**config.mk**
```make
export PLATFORM = asap7
export DESIGN_NAME = mem_arbiter
export DESIGN_NICKNAME = d
export VERILOG_FILES = /design/src/rtl/mem_arbiter.sv
export SDC_FILE = /design/constraint.sdc
export NUM_CORES = 1
export LEC_CHECK = 0
export BUFFER_PORTS_ARGS = -buffer_cell BUFx3_ASAP7_75t_R
export CAP_MARGIN = 20
export CELL_PAD_IN_SITES_DETAIL_PLACEMENT = 0
export CELL_PAD_IN_SITES_GLOBAL_PLACEMENT = 2
export CORE_MARGIN = 1
export CORE_UTILIZATION = 24
export CORNER = TC
export DETAILED_ROUTE_END_ITERATION = 8
export GPL_ROUTABILITY_DRIVEN = 1
export PLACE_DENSITY_LB_ADDON = 0.1
export SETUP_SLACK_MARGIN = 50.0
export SLEW_MARGIN = 20
export SYNTH_ARGS = -nofsm -noshare
export SYNTH_HDL_FRONTEND = slang
export SYNTH_SLANG_ARGS = --single-unit
```
**constraint.sdc**
```tcl
# times in ps, capacitances in fF
create_clock -name clk -period 235 [get_ports clk]
set_input_delay 11.75 -clock clk [delete_from_list [all_inputs] [get_ports clk]]
set_output_delay 11.75 -clock clk [all_outputs]
set_load 1 [all_outputs]
```
**src/rtl/mem_arbiter.sv**
```systemverilog
// -----------------------------------------------------------------------------
// mem_arbiter
//
// Shares the single memory controller between the CPU instruction-fetch port
// (f_*) and the load/store port (d_*). One request is captured at a time,
// presented to memctrl for one cycle, then the arbiter waits for memctrl's
// ready and routes it back to the port that won. Ties alternate round-robin.
//
// Ports:
//   clk, rst          clock, synchronous active-high reset
//   f_en/f_cmd/f_ad/f_din   fetch request (held until f_ready)
//   f_ready, f_dout         fetch completion pulse and read data
//   d_en/d_cmd/d_ad/d_din   data request (held until d_ready)
//   d_ready, d_dout         data completion pulse and read data
//   mem_en                  one-cycle request strobe to memctrl
//   mem_cmd/mem_ad/mem_din  latched command, address and write data
//   mem_ready, mem_dout     memctrl completion pulse and read data
//   gnt                     current owner: 00 none, 01 fetch, 10 data
// -----------------------------------------------------------------------------
module mem_arbiter #(
  parameter int AW = 32,
  parameter int DW = 32
) (
  input  logic          clk,
  input  logic          rst,
  input  logic          f_en,
  input  logic [2:0]    f_cmd,
  input  logic [AW-1:0] f_ad,
  input  logic [DW-1:0] f_din,
  output logic          f_ready,
  output logic [DW-1:0] f_dout,
  input  logic          d_en,
  input  logic [2:0]    d_cmd,
  input  logic [AW-1:0] d_ad,
  input  logic [DW-1:0] d_din,
  output logic          d_ready,
  output logic [DW-1:0] d_dout,
  output logic          mem_en,
  output logic [2:0]    mem_cmd,
  output logic [AW-1:0] mem_ad,
  output logic [DW-1:0] mem_din,
  input  logic          mem_ready,
  input  logic [DW-1:0] mem_dout,
  output logic [1:0]    gnt
);

  typedef enum logic [1:0] {
    IDLE  = 2'd0,
    ISSUE = 2'd1,
    WAIT  = 2'd2
  } state_t;

  state_t        state, state_next;
  logic          last_data, last_data_next;
  logic [1:0]    gnt_next;
  logic [2:0]    cmd_next;
  logic [AW-1:0] ad_next;
  logic [DW-1:0] din_next;
  logic          pick_data;

  // Read data is broadcast to both ports; only the ready pulses are steered.
  assign f_dout = mem_dout;
  assign d_dout = mem_dout;

  // Data wins when it is the only requester, or on a tie when fetch was the
  // last owner. last_data resets to 0 so data takes the first tie.
  assign pick_data = d_en && (!f_en || !last_data);

  // State register and latched request; the latch only loads in IDLE, so a
  // requester changing its inputs mid-transaction has no effect.
  always_ff @(posedge clk) begin
    if (rst) begin
      state     <= IDLE;
      last_data <= 1'b0;
      gnt       <= 2'b00;
      mem_cmd   <= '0;
      mem_ad    <= '0;
      mem_din   <= '0;
    end else begin
      state     <= state_next;
      last_data <= last_data_next;
      gnt       <= gnt_next;
      mem_cmd   <= cmd_next;
      mem_ad    <= ad_next;
      mem_din   <= din_next;
    end
  end

  // Next-state and output decode. Ready is gated by rst so a memctrl pulse
  // arriving in the reset cycle of an abandoned transaction is not forwarded.
  always_comb begin
    state_next     = state;
    last_data_next = last_data;
    gnt_next       = gnt;
    cmd_next       = mem_cmd;
    ad_next        = mem_ad;
    din_next       = mem_din;
    mem_en         = 1'b0;
    f_ready        = 1'b0;
    d_ready        = 1'b0;

    case (state)
      IDLE: begin
        if (pick_data) begin
          gnt_next   = 2'b10;
          cmd_next   = d_cmd;
          ad_next    = d_ad;
          din_next   = d_din;
          state_next = ISSUE;
        end else if (f_en) begin
          gnt_next   = 2'b01;
          cmd_next   = f_cmd;
          ad_next    = f_ad;
          din_next   = f_din;
          state_next = ISSUE;
        end
      end
      ISSUE: begin
        mem_en     = 1'b1;
        state_next = WAIT;
      end
      WAIT: begin
        if (mem_ready) begin
          f_ready        = gnt[0] && !rst;
          d_ready        = gnt[1] && !rst;
          last_data_next = gnt[1];
          gnt_next       = 2'b00;
          state_next     = IDLE;
        end
      end
      default: begin
        state_next = IDLE;
        gnt_next   = 2'b00;
      end
    endcase
  end

endmodule

```
; ---- Word-level counts from Yosys, hierarchy flattened
; Cells that the tools add are included.
[classes]
mux = 17
n_reduce_logical = 13
bitwise = 1
n_eq_ne = 4
[ops]
columns = op, count
row1 = 32-bit two-way mux, 4
row2 = 2-bit one-hot mux with 3 select lines, 2
row3 = 2-bit two-way mux, 4
row4 = 3-bit two-way mux, 2
row5 = 2-bit AND reduction, 3
row6 = 1-bit two-way mux, 5
row7 = 1-bit logical AND, 3
row8 = 1-bit logical NOT, 3
row9 = "3-bit inequality test, second input constant", 1
row10 = 3-bit AND reduction, 1
row11 = "2-bit by 1-bit equality test with 1-bit output, second input constant", 1
row12 = "2-bit equality test, second input constant", 1
row13 = 2-bit logical NOT, 1
row14 = "2-bit inequality test, second input constant", 1
row15 = 2-bit nonzero test, 1
row16 = 1-bit logical OR, 1
row17 = 1-bit inverter, 1
[word_totals]
reg_bits = 72
out_inout_bits = 136
input_bits = 171

; ---- Longest topological paths before layout
; Gate-level depths: netlist of the first run.
[logic_depth]
ltp_word = 5
depth_mapped = 7
depth_no_buf = 4

; ---- Worst setup path after synthesis of the first run
; No wires, ideal clock.
[synth_path]
path_kind = reg-to-reg
start = register state[0]
end = register mem_ad[6]
path_slack_ps = 16.3
synth_period_minus_slack_ps = 218.7
arrival_time_ps = 201.2
setup_ps = 17.5
path_stages_with_launch = 8
path_cell_list = DFFHQNx1 -> OA21x2 -> BUFx6f -> NAND2x2 -> BUFx6f -> BUFx3 -> AOI21x1 -> OA21x2
[synth_via]
elab_chain_cells = 2
[synth_rtl]
columns = item, line_no
row1 = "start, declared", 53  ; state_t state, state_next;
row2 = "start signal, assigned", 80  ; state <= state_next;
row3 = 2-bit logical NOT, 102  ; case (state)
row4 = 2-bit AND reduction (no line), -
row5 = "end signal, assigned", 84  ; mem_ad <= ad_next;
row6 = "end, declared", 40  ; output logic [AW-1:0] mem_ad,
; No other way between the ends.
; A chain may end at the register's enable or synchronous reset.

; ---- Final worst setup path of the first run
[layout_path]
start = register state[0]
end = register mem_din[5]
[layout_via]
elab_chain_cells = 2
[layout_rtl]
columns = item, line_no
row1 = 2-bit logical NOT, 102
row2 = 2-bit AND reduction (no line), -
row3 = "end signal, assigned", 85  ; mem_din <= din_next;
row4 = "end, declared", 41  ; output logic [DW-1:0] mem_din,
; No other way between the ends.

==> flow_summary_export.csv, run 1 <==
group,metric,value,unit
timing,rsz0062_at_grt,"yes",
synth,synth_area,60.3,µm²
pwr,p_sw_share,27.3,%
cells_and_area,multi_input_area,28.1,µm²
detailed_routing,wl_per_cell,1.96,µm
detailed_routing,top_layer,"M6",
synth,yosys.area.top_type_share,34.8,%
synth,synth.top_cells.by_area,"DFFHQNx1, AO21x1, BUFx2",
setup_path,critPathLaunchType,"register",
die,core,248,µm²
detailed_routing,route.m4.wl,143,µm
placement,post-place-ws,14.6,ps
timing,setup_viol,33,
clock_tree,worstSkewPairLatency,63,ps
placement,place.gp.congestion,0.535,
pwr,combPwrFrac,39.1,%
setup_path,endpoint_kind,"register",
detailed_routing,drt_iter0_drc,74,
die,num_rows,58,
global_routing,grt_start_max_net_pins,37,
setup_path,crit_slowest_cell,"DFFHQNx1",
cells_and_area,diodes,0,
setup_path,critPathBufInv,3,
cells_and_area,nets,1060,
detailed_routing,num_vias,5794,
timing,setup_slack,-8.51,ps
pwr,power_leakage,93.7,nW
cells_and_area,drive_gt1_share,67.4,%
pwr,vdd_drop_max,3.24,mV
pwr,p_seq_share,35.4,%
synth,synth.distinct_cells,21,
setup_path,cpLargestDelayFamily,"compound AO/OA/AOI/OAI gates",
timing,period_minus_slack,244,ps
clock_tree,clkSinkCount,72,
pwr,power.clock.fraction,25.6,%
cells_and_area,area_delta_synth_final,60.8,%
die,die_x,17.9,µm
synth,synthCells,542,
die,start_util,24.3,%
hold_path,hold_path_class,"input pin to register",
die,die_y,17.9,µm
timing,finalSetupTns,-137,ps
timing,max_freq,4.11,GHz
setup_path,critPathKind,"register to register",
setup_path,path_cells,"BUFx3, OA21x2, NAND2x2, BUFx6f, BUFx12f, AO21x1, OA211x2",
clock_tree,cts_root_buf,"BUFx4",
detailed_routing,viasPerCell,5.74,
run_status,status,"complete, but fails checks",
timing,tightest_slew,107,ps
cells_and_area,final_cell_mix,"BUFx3, BUFx2, AO21x1",
timing,skew,3.74,ps
timing,hold_viol_final,0,
run_status,violations,"setup timing",
global_routing,track_usage,7.26,%
pwr,p_sw,0.343,mW
detailed_routing,wl,1980,µm
clock_tree,cts_buffer_depth,2,
detailed_routing,m3_length,939,µm
timing,slew_viol_final,0,
clock_tree,ctsHtreeMaxLevel,3,
setup_path,crit_path_max_fanout,8,
detailed_routing,drt_pass1_iterations,4,
global_routing,grt_remaining_overflow,0,
flow_run,cap_viol_max_count,0,
synth,yosysSeqAreaShare,34.8,%
setup_path,arrival,301,ps
pwr,p_int,0.913,mW
global_routing,grt_pass1_vias,6023,
clock_tree,path_clk_slew,25,ps
cells_and_area,seq_area,21.0,µm²
detailed_routing,remaining_drc_errors,0,
placement,io_buffers,210,
cells_and_area,layout_commonest_cell,"BUFx3",
timing,min_period_over_period,104,%
synth,ys_ff_latch,72,
setup_path,worst_ep_required_time,293,ps
cells_and_area,final_util,39.1,%
timing,maxSlewHeadroom,66.6,%
clock_tree,cts_tree,"done",
synth,synth_area_leader_cell,"DFFHQNx1",
pwr,powerDensity,12900,mW/mm²
die,dieArea,319,µm²
detailed_routing,postRouteAntennaNets,0,
synth,avgSynthCellArea,0.111,µm²
detailed_routing,wl_m2,779,µm
cells_and_area,final.fill_count,1290,
placement,post-dp-hpwl,1300,µm
synth,synth_nets,713,
clock_tree,cts_inserted_buffers,9,
synth,synth_warnings,1,
die,io_pins,307,
global_routing,grt_pass1_wl,2950,µm
setup_path,slowest_delay,60,ps
## path summary, 6_finish.rpt
check             slack [ps]           to         from  cells past startpoint
setup / recovery          -9   mem_din[5]     state[0]                      7
hold / removal             5   mem_ad[14]     d_ad[14]                      4
setup reg to reg          -9   mem_din[5]     state[0]                      7
hold reg to reg           67  mem_din[29]  mem_din[29]                      2
## synth_stat cells (all sizes together)
cell      n
AND2     68
AND3      2
AO21    106
AOI21    28
BUF     106
DFFHQN   72
INV      74
NAND2     2
NAND3     1
NOR2      3
OA21     31
OA211    41
OAI21     1
OR2       1
OR3       3
OR4       2
OR5       1
## worst register-to-register path, stage delays in order (launching register included)
cell and delay [ps]:
DFFHQNx1 60, BUFx3 23, OA21x2 29, NAND2x2 20
BUFx6f 27, BUFx12f 21, AO21x1 26, OA211x2 31
## stage by stage
| step | instance area [µm²] | hold WS, ps | std cells | power, mW |
|---|---|---|---|---|
| global placement | 75.8 | 23.5 | 776 | 0.839 |
| floorplan | 60.6 | 27.7 | 542 | 0.723 |
| global route | 97.0 | -0.272 | 1010 | 1.30 |
| finish | 97.0 | 4.76 | 1010 | 1.26 |
| CTS | 92.2 | -7.99 | 968 | 1.23 |
| detailed placement | 75.8 | 23.5 | 776 | 0.839 |
## timing repair
action / in CTS / in global routing
setup buffers: 10 / 6
resized for setup: 21 / 25
pin swaps: 4 / 29
endpoints found under the hold margin: 70 / 26
endpoints found under the setup margin: 74 / 76
hold buffers: 162 / 29
cloned: 4 / 7
## layout make-up
cell class,count,area share [%]
timing repair buffer,442,40.1
multi-input combinational,290,29.0
sequential,72,21.7
tap,116,3.49
inverter,74,3.40
clock buffer,14,2.21
clock inverter,2,0.150
## per-layer routing
layer	vias to the layer above	global-route usage [%]
M5	24	3.05
M4	194	2.50
M1	2404	-
M3	315	14.9
M7	-	0
M6	0	0.155
M2	2857	15.0
## sequential cells by signal, summed over array words and instances, names as in the netlist
name	flops
gnt	2
last_data	1
mem_ad	32
mem_cmd	3
mem_din	32
state	2
## power groups by stage
stage | combinational [mW] | sequential, mW | clock [mW]
floorplan | 0.266 | 0.457 | 0
global placement | 0.379 | 0.460 | 0
detailed placement | 0.379 | 0.460 | 0
CTS | 0.451 | 0.444 | 0.330
global route | 0.516 | 0.447 | 0.341
finish | 0.490 | 0.444 | 0.321
## logic make-up after synthesis
logic type      after synthesis  share of synthesized area (%)
compound gates              207                           34.2
buf+inv                     180                           18.7
flops                        72                           34.8
simple gates                 83                           12.4
(Power assumes the default switching activity.)
==> inputs of run 2 (changes only) <==
ABC_AREA = 1   (was not set)
CAP_MARGIN = 10   (was 20)
CORE_UTILIZATION = 26   (was 24)
==> run 2 against run 1 <==
Net effect:
- the run still ends with setup timing unresolved
- power up 16%
- clock-buffer cell count up 1
- critical endpoint is now f_ready
- critical path depth shrank 2
- final area rose by 25%
- hold slack got worse by 2.5 ps
- routed wire length rose by 8.2%
- largest cell class unchanged
- synthesized area grew 21%
==> flow_summary_export.csv, run 2 <==
group,metric,value,unit
placement,placed_area,86.7,µm²
run_status,status,"complete, but fails checks",
clock_tree,worstSkewPairLatency,64,ps
timing,maxSlewHeadroom,73.0,%
global_routing,track_usage,6.99,%
pwr,vdd_drop_max,2.58,mV
clock_tree,cts_inserted_buffers,9,
pwr,power_leakage,109,nW
detailed_routing,drt_pass1_iterations,4,
pwr,p_int,0.990,mW
setup_path,r2r_slack,-1,ps
setup_path,crit_path_max_fanout,3,
cells_and_area,layout_commonest_cell,"BUFx2",
synth,yosys.area.top_type_share,28.7,%
die,io_pins,307,
detailed_routing,m3_length,993,µm
timing,tightest_slew,86.4,ps
detailed_routing,num_vias,6900,
synth,yosysSeqAreaShare,28.7,%
timing,min_period_over_period,102,%
global_routing,grt_start_max_net_pins,77,
timing,max_freq,4.16,GHz
synth,synth.top_cells.by_count,"INVx1, OAI21x1, DFFHQNx1, NAND2x1, BUFx2",
cells_and_area,top_regs,"mem_ad: 32 flops, mem_din: 32 flops, mem_cmd: 3 flops",
cells_and_area,final_area,121,µm²
timing,setup_viol,7,
detailed_routing,viasPerCell,5.36,
setup_path,path_cells,"BUFx3, INVx2, AND3x4, AND3x1, BUFx3",
die,die_y,18.8,µm
synth,ys_ff_latch,72,
clock_tree,clkSinkCount,72,
timing,setup_slack,-5.49,ps
clock_tree,cts_root_buf,"BUFx4",
pwr,combPwrFrac,45.8,%
cells_and_area,diodes,0,
placement,place.gp.congestion,0.521,
cells_and_area,fin_cells,1287,
timing,period_minus_slack,240,ps
detailed_routing,postRouteAntennaNets,0,
detailed_routing,wl,2150,µm
setup_path,arrival,229,ps
placement,io_buffers,210,
pwr,p_sw,0.470,mW
synth,synthCells,671,
synth,synth_nets,842,
clock_tree,cts_buffer_depth,2,
synth,synth_area,73.2,µm²
cells_and_area,final_util,43.8,%
synth,synth.distinct_cells,22,
cells_and_area,final.fill_count,1470,
timing,skew,3.42,ps
cells_and_area,final_cell_mix,"BUFx2, BUFx3, INVx1",
pwr,power.clock.fraction,23.8,%
synth,async_flop_share,0,%
synth,ys.flop_type,"DFFHQNx1",
setup_path,crit_slowest_cell,"DFFHQNx1",
synth,avgSynthCellArea,0.109,µm²
cells_and_area,nets,1331,
timing,hold_viol_final,0,
setup_path,endpoint_kind,"output pin",
setup_path,critPathLaunchType,"register",
hold_path,hold_path_class,"input pin to register",
die,start_util,26.5,%
die,num_rows,61,
clock_tree,ctsHtreeMaxLevel,3,
clock_tree,path_clk_slew,26,ps
clock_tree,cts_tree,"done",
placement,post-dp-hpwl,1340,µm
cells_and_area,multi_input_area,31.9,µm²
placement,dp_cells,913,
die,die_x,18.8,µm
synth,synth.top_cells.by_area,"DFFHQNx1, OAI21x1, AOI21x1",
global_routing,grt_remaining_overflow,0,
cells_and_area,drive_gt1_share,57.6,%
run_status,violations,"setup timing",
setup_path,slowest_delay,56,ps
flow_run,cap_viol_max_count,0,
synth,yosysMostFrequentCell,"INVx1",
global_routing,grt_pass1_vias,6467,
cells_and_area,area_delta_synth_final,65.2,%
detailed_routing,route.m4.wl,176,µm
pwr,powerDensity,12100,mW/mm²
detailed_routing,drt_iter0_drc,65,
timing,slew_viol_final,0,
die,core,276,µm²
setup_path,crit_top_cell,"BUFx3",
detailed_routing,remaining_drc_errors,0,
global_routing,grt_pass1_wl,3110,µm
pwr,p_sw_share,32.2,%
synth,synth_warnings,1,
setup_path,critPathKind,"register to output pin",
detailed_routing,wl_m2,847,µm
die,dieArea,352,µm²
cells_and_area,seq_area,21.0,µm²
setup_path,worst_ep_required_time,223,ps
synth,synth_area_leader_cell,"DFFHQNx1",
timing,rsz0062_at_grt,"yes",
pwr,p_seq_share,30.4,%
detailed_routing,wl_per_cell,1.67,µm
run 2: kinds of logic (layout without fill, tap and decap cells):
| family | count (synthesis) | count (layout) | share of synthesized area [%] |
|---|---|---|---|
| flip-flops | 72 | 72 | 28.7 |
| AND/OR/NAND/NOR | 84 | 84 | 10.3 |
| AO/OA/AOI/OAI | 206 | 206 | 32.9 |
| buffers and inverters | 309 | 803 | 28.1 |
run 2: power by group through the flow:
| stage | Clock (mW) | Combinational (mW) | Sequential [mW] |
|---|---|---|---|
| final | 0.348 | 0.669 | 0.443 |
| after global routing | 0.369 | 0.705 | 0.445 |
| after CTS | 0.359 | 0.631 | 0.443 |
| after detailed placement | 0 | 0.464 | 0.459 |
| after global placement | 0 | 0.461 | 0.459 |
| after floorplan | 0 | 0.367 | 0.459 |
run 2: timing repair:
action                                  CTS  global route
hold endpoints to repair                 72            67
setup buffers                            13             3
gates cloned                             17             4
endpoints found under the setup margin   74            75
pin swaps                                 9            15
hold buffers                            193           128
resized for setup                        64             4
run 2: area by class of cell:
cell class | count | share of cell area (%)
timing repair buffer | 580 | 42.9
multi-input combinational | 290 | 26.4
sequential | 72 | 17.4
inverter | 207 | 8.30
tap | 122 | 2.94
clock buffer | 15 | 2.01
clock inverter | 1 | 0.0603
run 2: metal layers:
metal	global-route usage, %	part of all wire, %	vias up
M7	0	0	-
M2	15.3	39	3453
M3	13.3	46	332
M5	2.60	5.9	30
M6	0.179	0.14	0
M1	-	-	2895
M4	3.01	8.2	190
run 2: per-stage QoR:
step           setup TNS (ps)  hold WS (ps)  total power, mW  setup slack, ps
2_1_floorplan               0          20.9            0.826             21.8
3_3_place_gp                0          23.5            0.920             16.4
3_5_place_dp                0          23.5            0.923             13.7
4_1_cts                 -23.3         -26.2             1.43            -10.2
5_1_grt                  -147         0.320             1.52            -17.0
6_report                -11.8          2.25             1.46            -5.49
run 2: path summary, 6_finish.rpt:
check,startpoint,to,cells past startpoint
worst max register to register,state[0],mem_ad[12],9
worst max-delay path,state[1],f_ready,5
worst min register to register,mem_din[25],mem_din[25],3
worst min-delay path,f_ad[0],mem_ad[0],5
run 2: worst max-delay path, delay by kind of cell (launching register included):
family	cells	cell delay, ps
AND/OR/NAND/NOR	2	53
flip-flops	1	56
buffers and inverters	3	54
==> inputs of run 3 (changes only) <==
ABC_AREA = not set   (was 1)
CORE_UTILIZATION = 24   (was 26)
clock period = 230 ps   (was 235 ps; I/O delays follow)
==> run 3 against run 2 <==
Net effect:
- the flow still finishes with violations (setup timing)
- register-to-register slack worse by 12 ps
- via count down 16%
- combinational power down 21%
- first-iteration DRC count up 1.5%
- die area down 9.6%
- utilization down 4.5 points
- global-route usage up 0.40 points
- critical path type is now register to register
- non-clock buffer count down 146
- routed wire length down 6.6%
- critical path depth up 3
==> flow_summary_export.csv, run 3 (synthesized netlist as in run 1, its figures left out) <==
group,metric,value,unit
run_status,status,"complete, but fails checks",
run_status,violations,"setup timing",
timing,rsz0062_at_grt,"yes",
detailed_routing,remaining_drc_errors,0,
pwr,power_leakage,94.9,nW
die,start_util,24.3,%
timing,skew,3.68,ps
clock_tree,clkSinkCount,72,
setup_path,arrival,297,ps
timing,tightest_slew,67.2,ps
timing,hold_viol_final,0,
timing,finalSetupTns,-411,ps
die,io_pins,307,
setup_path,crit_slowest_cell,"DFFHQNx1",
timing,period_minus_slack,244,ps
cells_and_area,multi_input_area,28.1,µm²
cells_and_area,seq_area,21.0,µm²
detailed_routing,num_vias,5827,
cells_and_area,final_cell_mix,"BUFx3, BUFx2, AO21x1",
setup_path,crit_path_max_fanout,8,
placement,post-dp-hpwl,1290,µm
die,die_x,17.9,µm
die,dieArea,319,µm²
global_routing,track_usage,7.39,%
flow_run,cap_viol_max_count,0,
die,die_y,17.9,µm
detailed_routing,drt_pass1_iterations,3,
setup_path,slowest_delay,60,ps
placement,post-place-ws,8.57,ps
clock_tree,path_clk_slew,23,ps
timing,min_period_over_period,106,%
timing,setup_slack,-13.7,ps
timing,slew_viol_final,0,
setup_path,critPathLaunchType,"register",
detailed_routing,postRouteAntennaNets,0,
detailed_routing,wl_per_cell,2.00,µm
timing,setup_viol,60,
cells_and_area,drive_gt1_share,67.0,%
setup_path,endpoint_kind,"register",
placement,io_buffers,210,
timing,maxSlewHeadroom,79.0,%
clock_tree,cts_inserted_buffers,9,
detailed_routing,drt_iter0_drc,66,
global_routing,grt_pass1_vias,6086,
pwr,powerDensity,12800,mW/mm²
cells_and_area,top_regs,"mem_ad: 32 flops, mem_din: 32 flops, mem_cmd: 3 flops",
die,core,248,µm²
cells_and_area,nets,1052,
global_routing,grt_remaining_overflow,0,
global_routing,grt_start_max_net_pins,48,
placement,place.gp.congestion,0.532,
clock_tree,ctsHtreeMaxLevel,3,
hold_path,hold_path_class,"input pin to register",
global_routing,grt_pass1_wl,2980,µm
setup_path,critPathKind,"register to register",
setup_path,worst_ep_required_time,283,ps
setup_path,critPathBufInv,4,
cells_and_area,final_util,39.4,%
clock_tree,cts_buffer_depth,2,
cells_and_area,area_delta_synth_final,61.7,%
die,num_rows,58,
detailed_routing,wl,2010,µm
cells_and_area,diodes,0,
setup_path,path_cells,"BUFx3, OA21x2, NAND2x2, BUFx12f, BUFx6f, BUFx12f, AOI21x1, OA21x2",
detailed_routing,viasPerCell,5.82,
cells_and_area,final.fill_count,1321,
clock_tree,worstSkewPairLatency,63,ps
timing,max_freq,4.10,GHz
clock_tree,cts_root_buf,"BUFx4",
cells_and_area,layout_commonest_cell,"BUFx3",
clock_tree,cts_tree,"done",
pwr,vdd_drop_max,3.12,mV
setup_path,cpLargestDelayFamily,"buffers and inverters",
[run 3: cell types whose count changed in the layout (fill, tap and decap cells not counted), sizes merged, moves of 2 or more]
cell   before  now
OAI21     135    1
AND2        1   68
NOR2        5    3
AO21        0  106
AOI21      70   28
OR4         0    2
OR3         1    3
OA21        0   31
OA211       0   41
NAND2      73    2
BUF       595  449
INV       208   75
[run 3: area by class of cell]
| cell class | count | area share (%) |
|---|---|---|
| repair buffers | 434 | 41.1 |
| multi-input cells | 290 | 28.8 |
| flip-flops and latches | 72 | 21.5 |
| well taps | 116 | 3.47 |
| inverters | 74 | 3.33 |
| clock buffers | 15 | 1.75 |
| clock inverters | 1 | 0.0748 |
[run 3: where the power goes]
part	internal (mW)	switching, mW
Clock	0.133	0.137
Combinational	0.337	0.190
Sequential	0.433	0.0218
[run 3: metal layers]
metal,up-vias,global-route usage [%],wire length (µm)
M1,2388,-,-
M2,2896,15.8,814
M3,330,14.9,930
M4,189,1.98,131
M5,24,3.27,125
M6,0,0.155,2
M7,-,0,0
[run 3: path summary, 6_finish.rpt]
kind         slack [ps]   endpoint  depth (start not counted)       from
max                 -14  mem_ad[4]                          8   state[0]
min reg2reg          68  mem_ad[6]                          2  mem_ad[6]
max reg2reg         -14  mem_ad[4]                          8   state[0]
min                 0.9     gnt[0]                          4       d_en
[run 3: per-stage QoR]
step	hold slack [ps]	power (mW)	cells	instance area (µm²)
2_1_floorplan	27.5	0.738	542	60.6
3_3_place_gp	23.0	0.856	776	75.7
3_5_place_dp	23.0	0.856	776	75.7
4_1_cts	-5.41	1.24	981	94.7
5_1_grt	0.0861	1.30	1002	97.5
6_report	0.886	1.25	1002	97.5
[run 3: worst min-delay path, delay by kind of cell]
family	cells	cell delay, ps
and+or+nand+nor	2	27
AOI/OAI and AO/OA	1	24
buffers and inverters	1	15
[run 3: what timing repair did]
item | CTS | global route
resized for setup | 63 | 14
endpoints found under the hold margin | 70 | 10
cloned | 12 | 5
hold buffers | 164 | 11
setup buffers | 13 | 5
pin swaps | 5 | 34
setup endpoints to repair | 76 | 76
